$ cat config.mk
export PLATFORM = asap7
export DESIGN_NAME = bcd_to_bin_seq_flat
export DESIGN_NICKNAME = d
export VERILOG_FILES = /design/src/rtl/bcd_to_bin_seq_if.sv /design/src/rtl/bcd_to_bin_seq.sv /design/src/flat_wrapper.sv
export SDC_FILE = /design/constraint.sdc
export NUM_CORES = 1
export LEC_CHECK = 0
export BUFFER_PORTS_ARGS = -buffer_cell BUFx2_ASAP7_75t_R
export CAP_MARGIN = 0
export CORE_UTILIZATION = 37
export CORNER = BC
export DETAILED_ROUTE_END_ITERATION = 8
export GPL_ROUTABILITY_DRIVEN = 0
export PLACE_DENSITY = 0.53
export RECOVER_POWER = 50
export SLEW_MARGIN = 0
export SYNTH_ARGS = -nofsm -noshare
export SYNTH_HDL_FRONTEND = slang
export SYNTH_SLANG_ARGS = --single-unit
$ cat constraint.sdc
# times in ps, capacitances in fF
create_clock -name clk -period 400 [get_ports clk]
set_input_delay 80 -clock clk [delete_from_list [all_inputs] [get_ports clk]]
set_output_delay 80 -clock clk [all_outputs]
set_load 1 [all_outputs]
$ cat src/rtl/bcd_to_bin_seq_if.sv
// bcd_to_bin_seq_if: start/done handshake bundle between a BCD word source and the BCD-to-binary decoder
// Signals:
//   start  request a conversion
//   bcd    sign + 4-digit BCD word
//   busy   conversion in progress
//   done   one-cycle completion pulse
//   n      signed 16-bit result
//   err    malformed-input flag
interface bcd_to_bin_seq_if;
  logic               start;
  logic        [19:0] bcd;
  logic               busy;
  logic               done;
  logic signed [15:0] n;
  logic               err;
  modport master (output start, bcd, input busy, done, n, err);
  modport slave  (input start, bcd, output busy, done, n, err);
endinterface

$ cat src/rtl/bcd_to_bin_seq.sv
// bcd_to_bin_seq: sequential sign-magnitude BCD (sign digit 0/5) to signed 16-bit binary decoder
// Ports:
//   clk  rising-edge clock
//   rst  synchronous active-high reset
//   b    slave side of bcd_to_bin_seq_if (start, bcd in; busy, done, n, err out)
module bcd_to_bin_seq (
  input logic clk,
  input logic rst,
  bcd_to_bin_seq_if.slave b
);
  typedef enum logic [1:0] {IDLE, CONV, FIN} state_t;
  state_t st, st_n;
  logic [19:0] sh, sh_n;
  logic [13:0] acc, acc_n;
  logic [1:0]  cnt, cnt_n;
  logic        inv, inv_n, busy_n, done_n, err_n, bad;
  logic [15:0] n_n;
  logic [3:0]  dig, sgn;
  always_ff @(posedge clk) begin
    if (rst) begin
      st     <= IDLE;
      sh     <= '0;
      acc    <= '0;
      cnt    <= '0;
      inv    <= 1'b0;
      b.busy <= 1'b0;
      b.done <= 1'b0;
      b.n    <= '0;
      b.err  <= 1'b0;
    end else begin
      st     <= st_n;
      sh     <= sh_n;
      acc    <= acc_n;
      cnt    <= cnt_n;
      inv    <= inv_n;
      b.busy <= busy_n;
      b.done <= done_n;
      b.n    <= n_n;
      b.err  <= err_n;
    end
  end
  // The magnitude digits are shifted up through sh[15:12] so the current digit is always in one place
  always_comb begin
    dig    = sh[15:12];
    sgn    = sh[19:16];
    bad    = inv | ~(sgn == 4'd0 | sgn == 4'd5);
    st_n   = st;
    sh_n   = sh;
    acc_n  = acc;
    cnt_n  = cnt;
    inv_n  = inv;
    busy_n = b.busy;
    done_n = 1'b0;
    n_n    = b.n;
    err_n  = b.err;
    case (st)
      IDLE: if (b.start) begin
        sh_n   = b.bcd;
        acc_n  = '0;
        cnt_n  = '0;
        inv_n  = 1'b0;
        busy_n = 1'b1;
        st_n   = CONV;
      end
      CONV: begin
        acc_n = (acc << 3) + (acc << 1) + {10'd0, dig};
        inv_n = inv | (dig > 4'd9);
        sh_n  = {sh[19:16], sh[11:0], 4'h0};
        cnt_n = cnt + 2'd1;
        st_n  = cnt == 2'd3 ? FIN : CONV;
      end
      FIN: begin
        n_n    = bad ? 16'd0 : sgn == 4'd5 ? -{2'b00, acc} : {2'b00, acc};
        err_n  = bad;
        done_n = 1'b1;
        busy_n = 1'b0;
        st_n   = IDLE;
      end
      default: st_n = IDLE;
    endcase
  end
endmodule

$ cat src/flat_wrapper.sv
// flat-port wrapper written by rule: the top's interface ports become plain ports
module bcd_to_bin_seq_flat 
  (clk, rst, b_start, b_bcd, b_busy, b_done, b_n, b_err);
  bcd_to_bin_seq_if b_i ();
  input logic clk;
  input logic rst;
  input wire logic [$bits(b_i.start)-1:0] b_start;
  input wire logic [$bits(b_i.bcd)-1:0] b_bcd;
  output wire logic [$bits(b_i.busy)-1:0] b_busy;
  output wire logic [$bits(b_i.done)-1:0] b_done;
  output wire logic [$bits(b_i.n)-1:0] b_n;
  output wire logic [$bits(b_i.err)-1:0] b_err;
  assign b_i.start = b_start;
  assign b_i.bcd = b_bcd;
  assign b_busy = b_i.busy;
  assign b_done = b_i.done;
  assign b_n = b_i.n;
  assign b_err = b_i.err;
  bcd_to_bin_seq u_core (.clk(clk), .rst(rst), .b(b_i));
endmodule
Yosys cells after proc, flatten, opt, wreduce, memory -nomap -nowiden
Cells that the tools add are included.
- register bits after elaboration: 58
- output and inout port bits: 19
- input port bits: 23
- word-level logic and storage cells: 48
- eq/ne operators: 5
- reduce and logical (&&, ||, !) cells: 7
- bitwise logic cells: 5
- $lt $le $gt $ge: 1
- add/sub/neg operators: 4
- multiplexer cells: 16
- operators with widths (kind ; count):
    case mux 20 bit (2 select lines) ; 1
    2-to-1 mux 16 bit ; 2
    case mux 14 bit (2 select lines) ; 1
    2-to-1 mux 20 bit ; 1
    negator 14 -> 16 bit ; 1
    adder 14 bit ; 1
    adder 14 x 4 -> 14 bit ; 1
    2-to-1 mux 14 bit ; 1
    case mux 2 bit (2 select lines) ; 2
    2-to-1 mux 2 bit ; 3
    equality test 2 bit, second input constant ; 2
    equality test 4 x 3 -> 1 bit, second input constant ; 1
    > comparator 4 bit, second input constant ; 1
    zero test 4 bit ; 1
    case mux 1 bit (2 select lines) ; 2
    AND reduction 2 bit ; 2
    nonzero test 2 bit ; 2
    2-to-1 mux 1 bit ; 3
    OR 1 bit ; 3
    AND reduction 3 bit ; 1
    adder 2 x 1 -> 2 bit, second input constant ; 1
    equality test 2 x 1 -> 1 bit, second input constant ; 1
    zero test 2 bit ; 1
    inequality test 2 bit, second input constant ; 1
    inverter 1 bit ; 2

Logic depth before layout (Yosys ltp)
Gate-level depths: netlist (run 1).
- depth in word-level cells: 5
- mapped depth: 11
- mapped depth without buffers: 10

Least setup slack after synthesis (run 1)
Ideal clock, no wire load.
- path type: register -> register
- start point: register u_core.sh[15]
- end point: register u_core.acc[10]
- data arrival time: 317.3 ps
- required time: 390.7 ps
- setup slack: 73.4 ps
- buffers on the path: 0
- clock period less this slack: 326.6 ps
- cell stages (with the launch flop): 10
- library setup time: 9.3 ps
- path through: DFFHQNx1 -> FAx1 -> FAx1 -> INVx1 -> OA211x2 -> AO221x1 -> AO21x2 -> AO21x2 -> XNOR2x1 -> AO32x1
- cells in the longest elaborated chain, start to end: 2
- ends and longest elaborated chain (what ; RTL line ; RTL):
    start, declared ; bcd_to_bin_seq.sv:13 ; logic [19:0] sh, sh_n;
    start signal, assigned ; bcd_to_bin_seq.sv:32 ; sh <= sh_n;
    adder 14 x 4 -> 14 bit ; bcd_to_bin_seq.sv:66 ; acc_n = (acc << 3) + (acc << 1) + {10'd0, dig};
    case mux 14 bit (2 select lines) ; bcd_to_bin_seq.sv:56 ; case (st)
    end signal, assigned ; bcd_to_bin_seq.sv:33 ; acc <= acc_n;
    end, declared ; bcd_to_bin_seq.sv:14 ; logic [13:0] acc, acc_n;
Every way passes these cells.
A chain may end at the register's enable or synchronous reset.

Worst setup path in the final report (run 1)
Same ends and word-level chain as after synthesis.

==> summary by stage, run 1 <==
Status
The flow ran to the end, and the final reports show no timing, DRC or antenna violations.

Worst setup path
The required arrival time at the worst endpoint is 445 ps. The critical path data arrival time is 391 ps. In this design, the stage delay of the slowest critical-path cell is 98 ps.

The logic depth of the worst register-to-register path is 9. The critical path is of the register to register type. The critical path launch point type is a register. The worst reg2reg path endpoint is u_core.acc[10]$_SDFFE_PP0P_.

The maximum fanout along the worst path is 5. Traced cell by cell, the critical path runs through FAx1 -> FAx1 -> INVx1 -> OA211x2 -> AO221x1 -> AO21x2 -> AO21x2 -> XNOR2x1 -> AO32x1. The category of the worst setup path capture point is a register. The minimum setup slack among reg-to-reg paths is 54 ps.

The worst register-to-register path begins at u_core.sh[15]$_SDFFE_PP0P_. The master of the slowest instance on the critical path is FAx1.

STA
The number of endpoints failing setup at the final stage is 0. For the final routed database, the setup TNS stands at 0 ps. Setup slack on the critical path of the routed design comes to about 54 ps. Setup repair after global routing left no endpoint under its margin.

The actual transition at the worst max-transition pin is 165.6 ps. The max-slew violation count is 0. The final cycle utilization of the critical path is 86.50%. The clock skew after layout is 2.771 ps. The count of final hold-check violations is 0.

The highest achievable clock rate is 2.890 GHz. For the finished layout, the period the worst path requires is 346.0 ps. The worst slew slack as a fraction of its limit is about 48%.

Min path
The tightest min-delay check is of the register to register type. The worst hold path begins at u_core.b.n[15]$_SDFFE_PP0P_. Along the worst hold path, the cell count comes to 1.

The hold-critical path endpoint is u_core.b.n[15]$_SDFFE_PP0P_.

Global route
The overall routing resource usage is 6.745%. The number of global-route vias before repair was 3313. The first global-routing pass estimated around 1700 um of wire. The total global routing overflow is 0. The maximum number of pins on one net before global-route repair is 21.

Finish
The relative area change from synthesis to final layout is 9.904%. The proportion of layout cells with a drive suffix above 1 is between 30% and 40%. The net count of the finished layout is 455. The total inserted antenna cells is 0. The non-filler instance count after layout is 519.

Place
The final HPWL from detailed placement is 717.4 um. Before CTS, the worst setup slack after placement is 48.85 ps. During placement, the flow inserted port buffers numbering 41. Including well taps, the total number of placed cells is 503.

Route
The number of DRC violations after detailed-routing iteration 0 is 63. Using the TritonRoute via totals, the vias-per-cell ratio works out to 6.784. In the routed design, unresolved DRC markers number 0. The average wire length per cell after detail routing is between 1.5 and 2 um. The vias after detailed routing is 3521.

The first TritonRoute pass finished after 3 iterations. The sum of routed wire length over all layers is 1005 um. Once detail routing completed, the nets flagged for antenna violations numbered 0.

CTS
TritonCTS built the clock tree. The clock drives between 50 and 60 sinks. After clock tree synthesis, the clock-pin slew on the worst setup and hold paths is approximately 16 ps.

The maximum root-to-sink buffer count is 2. Buffers inserted during clock tree synthesis total 9. The quantity of gates resized following cts is 0. In this run the post-CTS setup repair buffer count came out at 0. The clock tree synthesis step divided the H-tree into 3 levels. The clock reaches the later pin of the worst-skew pair after 47 ps. The tree is rooted in a BUFx4. The number of hold buffers added after CTS was 0.

Power and ir drop
In this run the static leakage power is roughly 35 nW. For this design the ratio of total power to cell area is about 9000 mW/mm^2. VDD sags by at most 0.002189 V. The total power of the final layout is 0.5214 mW.

Flow run
The tool flagged a number of max-cap violations equal to 0.

Yosys
In the post-synthesis netlist, the biggest area contributors are DFFHQNx1 32%, XNOR2x2 8.0%, OAI22x1 7.2%. Synthesis produced around 400 cells. In the synthesized netlist the dominant register cell turns out to be DFFHQNx1. By count the netlist is led by 57 x DFFHQNx1, 56 x INVx1, 26 x OAI22x1, 26 x XNOR2x2, 24 x AND2x2. In this run the cell area of the synthesized design comes to 52.40 um^2. The fraction of registers with async set/reset is 0%. After synthesis, the netlist uses 34 different library cells.

The total number of yosys warnings is 1. The share of synthesized area occupied by flip-flops and latches is 31.72%. The cell type contributing the most total cell area after synthesis is DFFHQNx1.

Counting every net in the synthesized netlist gives 429. By instance count, the leading cell after synthesis is DFFHQNx1. In this run, synthesis produced a sequential element count of 57.

The share of synthesized area in the top cell type comes to 31.72%. A synthesized cell averages 0.1304 um^2.

Floorplan
The total area inside the core boundary comes to about 140 um^2. The total I/O pin count is 42. Row generation in the floorplan step produced 43 rows. The area of the die is 193.2 um^2. The die height is approximately 14 um. The overall die width is 13.90 um. The starting utilization of the core area is 38.17%.
==> kinds of logic after synthesis <==
kind of cell	count (synthesis)	synth area share, %
buf+inv	87	9.850
flops	57	31.72
fa+ha+maj	8	2.560
xor+xnor	40	12.44
simple gates	93	15.69
compound gates	117	27.74
==> layer usage <==
| metal | track usage (%) | routed length [um] | up-vias |
|---|---|---|---|
| M1 | - | - | 1402 |
| M6 | 0 | 0 | 0 |
| M4 | 2.811 | 71 | 27 |
| M3 | 12.44 | 473 | 148 |
| M5 | 1.991 | 28 | 0 |
| M2 | 15.88 | 432 | 1944 |
| M7 | 0 | 0 | - |
==> worst max-delay path: cells and delay by family, from the launching register on <==
family          cells  cell delay (ps)
xor+xnor            1               14
compound gates      5              116
buf+inv             1               20
flops               1               48
fa+ha+maj           2              146
==> sequential cells by signal, indices dropped and copies added, names as in the netlist <==
name / flops
u_core.b.n: 15
u_core.inv: 1
u_core.b.done: 1
u_core.cnt: 2
u_core.acc: 14
u_core.sh: 20
u_core.b.err: 1
u_core.b.busy: 1
u_core.st: 2
==> final cells by class <==
class / instances / area [um^2]
fill: 718 / 79.71
sequential: 57 / 16.62
tap: 86 / 2.508
inverter: 56 / 2.449
clock buffer: 13 / 1.779
clock inverter: 3 / 0.2187
timing repair buffer: 46 / 3.397
multi-input combinational: 258 / 30.62
==> metrics by stage <==
stage	cell area, um^2	utilization, %	hold WS, ps
global placement	55.62	40.51	35.01
detailed placement	55.62	40.51	35.03
CTS	57.62	41.97	35.27
finish	57.59	41.95	35.15
floorplan	52.40	-	34.01
global route	57.59	41.95	36.16
==> power breakdown <==
group          switching [mW]  internal (mW)  leakage [nW]
sequential             0.0109          0.226          9.30
clock                  0.0875          0.116          1.65
combinational          0.0436         0.0368          24.4
total                   0.142          0.379          35.4
==> worst max-delay path by stage <==
stage	from	to	slack, ps
finish	u_core.sh[15]$_SDFFE_PP0P_	u_core.acc[10]$_SDFFE_PP0P_	54
floorplan	u_core.sh[15]$_SDFFE_PP0P_	u_core.acc[10]$_SDFFE_PP0P_	73
detailed placement	u_core.sh[15]$_SDFFE_PP0P_	u_core.acc[10]$_SDFFE_PP0P_	49
CTS	u_core.sh[15]$_SDFFE_PP0P_	u_core.acc[12]$_SDFFE_PP0P_	54
global route	u_core.sh[15]$_SDFFE_PP0P_	u_core.acc[10]$_SDFFE_PP0P_	41
global placement	u_core.sh[15]$_SDFFE_PP0P_	u_core.acc[10]$_SDFFE_PP0P_	58
==> layout by cell type (no fill, tap or decap), types with 3 or more instances in the layout <==
master and n:
FAx1 4, INVx1 56, DFFHQNx1 57, NAND2x1 12, XNOR2x1 5, BUFx4 9, XNOR2x2 26, AO21x1 18
OR2x2 7, AO221x1 14, AO32x1 10, INVx3 3, AND2x2 24, MAJx2 4, OA21x2 6, AO22x1 5
XOR2x2 7, OA211x2 10, BUFx2 44, OR3x1 15, OAI22x1 26, AOI21x1 14, NOR2x1 20, OAI21x1 8
BUFx3 3, AND3x1 10
No activity file was read; power rests on OpenSTA's default activity.
==> run 2: changes to the inputs <==
Settings changed: PLACE_DENSITY 0.53 to 0.56, SETUP_SLACK_MARGIN set to 50.0.
==> summary by stage, run 2 (synthesis results as in run 1) <==
Route
The total DRC errors in the routed layout is 0 (unchanged). The detail-routed via count per cell was 6.760 (-0.36%). The total length of routed M3 wires was 478 um (+1.1%). The M4 wirelength from detailed routing was 80 um (+13%).

The length of the first detailed-routing pass in iterations came to 4 (+1). The average wire length per cell after detail routing is 1.912 um (-1.3%). The sum of routed wire length over all layers came to 994 um (-1.1%). The vias after detailed routing is 3515 (-0.17%). The number of DRC violations after detailed-routing iteration 0 is 59 (-6.3%).

The wire length the detailed router placed on M2 is 409 um (-5.3%). The number of nets still failing antenna checks after routing is 0 (unchanged).

Worst setup path
The most numerous cell on the critical path is FAx1. The worst setup path is captured at a register. In this run the worst setup path terminates at u_core.acc[12]$_SDFFE_PP0P_. The signal on the critical path passes through FAx1 -> BUFx3 -> FAx1 -> INVx1 -> OA211x2 -> AO221x1 -> AO21x2 -> AOI21x1 -> XNOR2x2 -> OAI22x1. The required arrival time at the worst endpoint is 435 ps (-10 ps). The delay contributed by the slowest stage of the critical path is 66 ps (-32 ps).

The slowest stage of the critical path belongs to the cell FAx1. The critical path in this run is classified as register to register. The worst reg2reg path endpoint is u_core.acc[12]$_SDFFE_PP0P_. The critical path data arrival time is 344 ps (-47 ps). The worst register-to-register path begins at u_core.sh[15]$_SDFFE_PP0P_.

The maximum fanout along the worst path was 7 (+2). The critical path launch point type is a register. The logic depth of the worst register-to-register path came to 10 (+1). The most critical setup path has its startpoint at u_core.sh[15]$_SDFFE_PP0P_. The minimum setup slack among reg-to-reg paths is 91 ps (+37 ps).

Min path
The worst min-delay path class is register to register. The origin of the worst min-delay path is u_core.b.n[15]$_SDFFE_PP0P_.

Floorplan
The starting utilization of the core area is 38.17% (unchanged). The die height is 13.90 um (unchanged). The total I/O pin count is 42 (unchanged). The core area is 137.3 um^2 (unchanged). The area of the die was 193.2 um^2 (unchanged). The overall die width is 13.90 um (unchanged). The floorplan row count came to 43 (unchanged).

Finish
The proportion of layout cells with a drive suffix above 1 is 35.25% (+0.15 points). The top cell types in the final layout, fill and taps aside, are 57 x DFFHQNx1, 56 x INVx1, 43 x BUFx2. The net count of the finished layout is 456 (+0.22%). The total inserted antenna cells came to 0 (unchanged). The relative area change from synthesis to final layout is 10.63%. The flip-flop count of the largest register after layout is 20 (unchanged). The most common cell after layout, fill and taps aside is DFFHQNx1. The register area is 16.62 um^2 (unchanged). The non-filler instance count after layout is 520 (+0.19%). The area of the multi-input gates is 30.62 um^2 (unchanged). In the final layout, the registers with the most flip-flops are u_core.sh: 20 flops, u_core.b.n: 15 flops, u_core.acc: 14 flops. The total of fill cells in the finished design was 705 (-1.8%).

The register with the highest flop count is u_core.sh.

STA
The final worst setup slack is 91.34 ps (+37.32 ps). The actual transition at the worst max-transition pin is 165.2 ps (-0.4557 ps). The clock skew after layout came to 3.403 ps (+0.6324 ps).

The max-slew violation count is 0 (unchanged). The count of final hold-check violations is 0 (unchanged). The number of endpoints failing setup at the final stage is 0 (unchanged).

The minimum period implied by the final worst setup slack came to 308.7 ps (-37.32 ps). The final cycle utilization of the critical path is 77.17% (-9.3 points). The highest achievable clock rate is 3.240 GHz (+12%). The total negative slack is 0 ps (unchanged). Setup repair after global routing left no endpoint under its margin. The worst slew slack as a fraction of its limit came to 48.38% (+0.14 points).

Global route
The wire length of the first global-routing pass is 1586 um (-3.9%). The maximum number of pins on one net before global-route repair is 25 (+19%). The number of global-route vias before repair is 3240 (-2.2%). The total global routing overflow came to 0 (unchanged). The overall routing resource usage is 6.543% (-0.20 points).

CTS
The clock edge transition at the registers on the reported setup and hold paths is 16 ps (about the same). The hold-fix buffer count after cts is 0 (unchanged). The clock latency of the later-clocked register in the worst-skew pair is 48 ps (about the same). The quantity of gates resized following cts is 0 (unchanged). The tree is rooted in a BUFx4. The depth of the CTS H-tree was 3 (unchanged).

The maximum root-to-sink buffer count is 2 (unchanged). The number of buffers inserted during clock tree synthesis is 9 (unchanged). The count of clock tree sinks came to 57 (unchanged). TritonCTS built the clock tree.

Power and ir drop
The part of the power in registers was 43.3% (-2.2 points). The power density of the placed cells is 9462 mW/mm^2 (+4.5%). The proportion of power drawn by the clock network is 41.8% (+2.7 points). The cell-internal power is 0.4069 mW (+7.3%). The largest vdd supply drop was 0.002627 V (+20%). The share of power burned in combinational logic is 14.9% (-0.5 points). The switching part of the total came to 25.82% (-1.4 points).

The switching component of the power is 0.1416 mW (-0.29%). The leakage power summed over all cells is 35.79 nW (+1.2%).

Place
The final HPWL from detailed placement is 714.4 um (-0.42%). The post-placement worst setup slack is 49.13 ps (+0.2769 ps). The number of buffer cells added on primary ports is 41 (unchanged). The cell count after placement is 502 (-0.20%).

Status
The run finished with clean final reports.

Flow run
The number of max-cap violations is 0 (unchanged).
[run 2: timing repair]
action | 4_1_cts | 5_1_grt
setup endpoints to repair | 0 | 3
setup buffers | 0 | 2
endpoints found under the hold margin | 0 | 0
[run 2: worst min-delay path by stage]
stage	to	cells after the start
global route	u_core.b.n[4]$_SDFFE_PP0P_	1
CTS	u_core.b.n[15]$_SDFFE_PP0P_	1
global placement	u_core.b.n[15]$_SDFFE_PP0P_	1
finish	u_core.b.n[15]$_SDFFE_PP0P_	1
floorplan	u_core.b.n[15]$_SDFFE_PP0P_	1
detailed placement	u_core.b.n[15]$_SDFFE_PP0P_	1
[run 2: critical path: cells and delay by family (launching register included)]
| kind | cells | cell delay [ps] |
|---|---|---|
| AOI/OAI and AO/OA | 5 | 92 |
| adders and majority gates | 2 | 89 |
| DFF | 1 | 49 |
| buffers and inverters | 2 | 38 |
| xor gates and xnor gates | 1 | 26 |
[run 2: per-stage QoR]
stage	hold slack [ps]	cell area [um^2]	util, %	total power, mW
final	35.02	57.97	42.22	0.5485
after global routing	35.96	57.97	42.22	0.5637
after global placement	34.84	55.54	40.45	0.3246
after CTS	35.27	57.81	42.10	0.5500
after detailed placement	35.00	55.54	40.45	0.3250
after floorplan	34.01	52.40	-	0.3150
[run 2: layout make-up]
class | count | share of cell area (%)
multi-input combinational | 258 | 52.82
timing repair buffer | 47 | 6.036
clock inverter | 2 | 0.2515
inverter | 56 | 4.225
sequential | 57 | 28.67
tap | 86 | 4.326
clock buffer | 14 | 3.672
[run 2: metal layers]
metal	up-vias	part of all wire (%)	global-route usage (%)
M1	1405	-	-
M2	1927	41	14.35
M3	156	48	12.52
M4	27	8.0	3.180
M5	0	2.5	2.055
M6	0	0	0
M7	-	0	0
[run 2: power by group through the flow]
stage	registers, mW	logic (mW)	clock network [mW]
3_3_place_gp	0.245	0.0798	0
6_report	0.237	0.0819	0.229
2_1_floorplan	0.241	0.0742	0
4_1_cts	0.237	0.0805	0.232
5_1_grt	0.238	0.0857	0.240
3_5_place_dp	0.245	0.0803	0
==> run 3: changes to the inputs <==
Settings changed: PLACE_DENSITY 0.56 to 0.58.
Clock period 400 ps to 270 ps, I/O delays scaled along.
==> summary by stage, run 3 (synthesis results as in run 1) <==
Finish
The area of the multi-input gates is 31.03 um^2 (+1.3%). The register with the highest flop count is u_core.sh. The flip-flop count of the largest register after layout is 20 (unchanged). The relative area change from synthesis to final layout is 17.31%. In the layout the commonest cells are 57 x DFFHQNx1, 56 x INVx1, 46 x BUFx2. The most common cell after layout, fill and taps aside is DFFHQNx1. The total inserted antenna cells was 0 (unchanged). The final standard cell utilization of the core is 44.77% (+2.5 points). The net count of the finished layout is 488 (+7.0%). The proportion of layout cells with a drive suffix above 1 came to 40.56% (+5.3 points). The register area was 16.62 um^2 (unchanged). The largest registers in the layout are u_core.sh: 20 flops, u_core.b.n: 15 flops, u_core.acc: 14 flops. The total of fill cells in the finished design is 699 (-0.85%).

Floorplan
The core area is 137.3 um^2 (unchanged). The floorplan row count is 43 (unchanged). The total I/O pin count is 42 (unchanged). The overall die width is 13.90 um (unchanged). The starting utilization of the core area was 38.17% (unchanged). The die height is 13.90 um (unchanged). The area of the die came to 193.2 um^2 (unchanged).

Global route
The wire length of the first global-routing pass is 1668 um (+5.2%). The maximum number of pins on one net before global-route repair is 21 (-16%). The total global routing overflow is 0 (unchanged).

The number of global-route vias before repair is 3491 (+7.7%). The overall routing resource usage is 6.764% (+0.22 points).

Worst setup path
The maximum fanout along the worst path is 3 (-4). The required arrival time at the worst endpoint is 303 ps (-132 ps). STA classifies the critical path startpoint as a register. The critical path data arrival time came to 305 ps (-39 ps). The critical path is of the register to register type.

The category of the worst setup path capture point is a register.

Power and ir drop
The total power of the final layout is 0.8574 mW (+56%). The largest vdd supply drop is 0.003164 V (+20%). The leakage power summed over all cells is 40.45 nW (+13%).

The power density of the placed cells is 13950 mW/mm^2 (+47%).

Status
The final reports fail on negative setup slack. The run finished, with violations left.

STA
The minimum period implied by the final worst setup slack is 271.9 ps (-36.77 ps). The highest achievable clock rate was 3.678 GHz (+14%). The worst slew slack as a fraction of its limit is 70.22% (+22 points). The final worst setup slack is -1.886 ps (-93.23 ps). The clock skew after layout is 3.708 ps (+0.3054 ps). The actual transition at the worst max-transition pin came to 95.30 ps (-69.87 ps). The max-slew violation count came to 0 (unchanged). Setup repair after global routing could not meet its margin everywhere. The total negative slack was -2.616 ps (-2.616 ps). The number of endpoints failing setup at the final stage is 2 (+2). The tightest hold margin is 21.64 ps (-13.37 ps). The count of final hold-check violations is 0 (unchanged). The final cycle utilization of the critical path is 100.7% (+24 points).

Place
The number of buffer cells added on primary ports is 41 (unchanged). The post-placement worst setup slack came to -5.513 ps (-54.64 ps). The final HPWL from detailed placement came to 756.4 um (+5.9%).

Route
The number of DRC violations after detailed-routing iteration 0 is 68 (+15%). The sum of routed wire length over all layers is 1036 um (+4.2%). The detail-routed via count per cell is 6.656 (-1.5%). The number of nets still failing antenna checks after routing is 0 (unchanged).

The vias after detailed routing is 3674 (+4.5%). The total DRC errors in the routed layout is 0 (unchanged). The average wire length per cell after detail routing is 1.877 um (-1.8%). The length of the first detailed-routing pass in iterations is 3 (-1).

Flow run
The number of max-cap violations is 0 (unchanged).

CTS
The number of buffers inserted during clock tree synthesis is 9 (unchanged). The hold-fix buffer count after cts is 0 (unchanged). The clock latency of the later-clocked register in the worst-skew pair is 47 ps (about the same).

The clock edge transition at the registers on the reported setup and hold paths was 18 ps (+2 ps). The count of clock tree sinks is 57 (unchanged). The clock tree from TritonCTS is done. The root buffer cell chosen for the clock tree is BUFx4.

The maximum root-to-sink buffer count is 2 (unchanged). The depth of the CTS H-tree was 3 (unchanged).

Min path
The tightest min-delay check is of the input pin to register type.
## run 3: worst paths after layout
| kind | to | from | slack (ps) | cells after the start |
|---|---|---|---|---|
| worst max register to register | u_core.acc[12]$_SDFFE_PP0P_ | u_core.acc[2]$_SDFFE_PP0P_ | -2 | 10 |
| worst max-delay path | u_core.acc[12]$_SDFFE_PP0P_ | u_core.acc[2]$_SDFFE_PP0P_ | -2 | 10 |
| worst min register to register | u_core.b.n[15]$_SDFFE_PP0P_ | u_core.b.n[15]$_SDFFE_PP0P_ | 35 | 1 |
| worst min-delay path | u_core.sh[8]$_SDFFE_PP0P_ | b_bcd[8] | 22 | 3 |
## run 3: per-layer routing
| metal | up-vias | routed length (um) | track usage [%] |
|---|---|---|---|
| M3 | 156 | 518 | 13.96 |
| M5 | 0 | 22 | 1.948 |
| M1 | 1469 | - | - |
| M4 | 24 | 81 | 2.421 |
| M6 | 0 | 0 | 0 |
| M2 | 2025 | 414 | 14.57 |
| M7 | - | 0 | 0 |
## run 3: where the power goes
part           internal, mW  switching, mW  leakage (nW)
Combinational        0.0711         0.0741          29.0
Sequential            0.335         0.0114          9.30
Clock                 0.238          0.127          2.19
## run 3: what timing repair did
action	4_1_cts	5_1_grt
pin swaps	16	4
endpoints found under the hold margin	0	0
endpoints found under the setup margin	13	13
resized for setup	9	0
setup buffers	8	1
## run 3: area by class of cell
cell class | instances | area share (%)
Multi-Input combinational cell | 258 | 50.47
Clock inverter | 1 | 0.1186
Timing Repair Buffer | 79 | 10.39
Clock buffer | 15 | 3.914
Tap cell | 86 | 4.080
Sequential cell | 57 | 27.04
Inverter | 56 | 3.985
## run 3: metrics by stage
step | cells | cell area [um^2]
2_1_floorplan | 402 | 52.40
3_3_place_gp | 527 | 57.72
3_5_place_dp | 527 | 57.72
4_1_cts | 551 | 61.45
5_1_grt | 552 | 61.47
6_report | 552 | 61.47
## run 3: critical path: stages (launching register included)
cell and delay, ps:
DFFHQNx1 45, FAx1 44, BUFx3 19, FAx1 19
INVx1 16, OA211x2 24, AO221x1 24, AO21x2 22
AOI21x1 10, XNOR2x2 26, OAI22x1 10
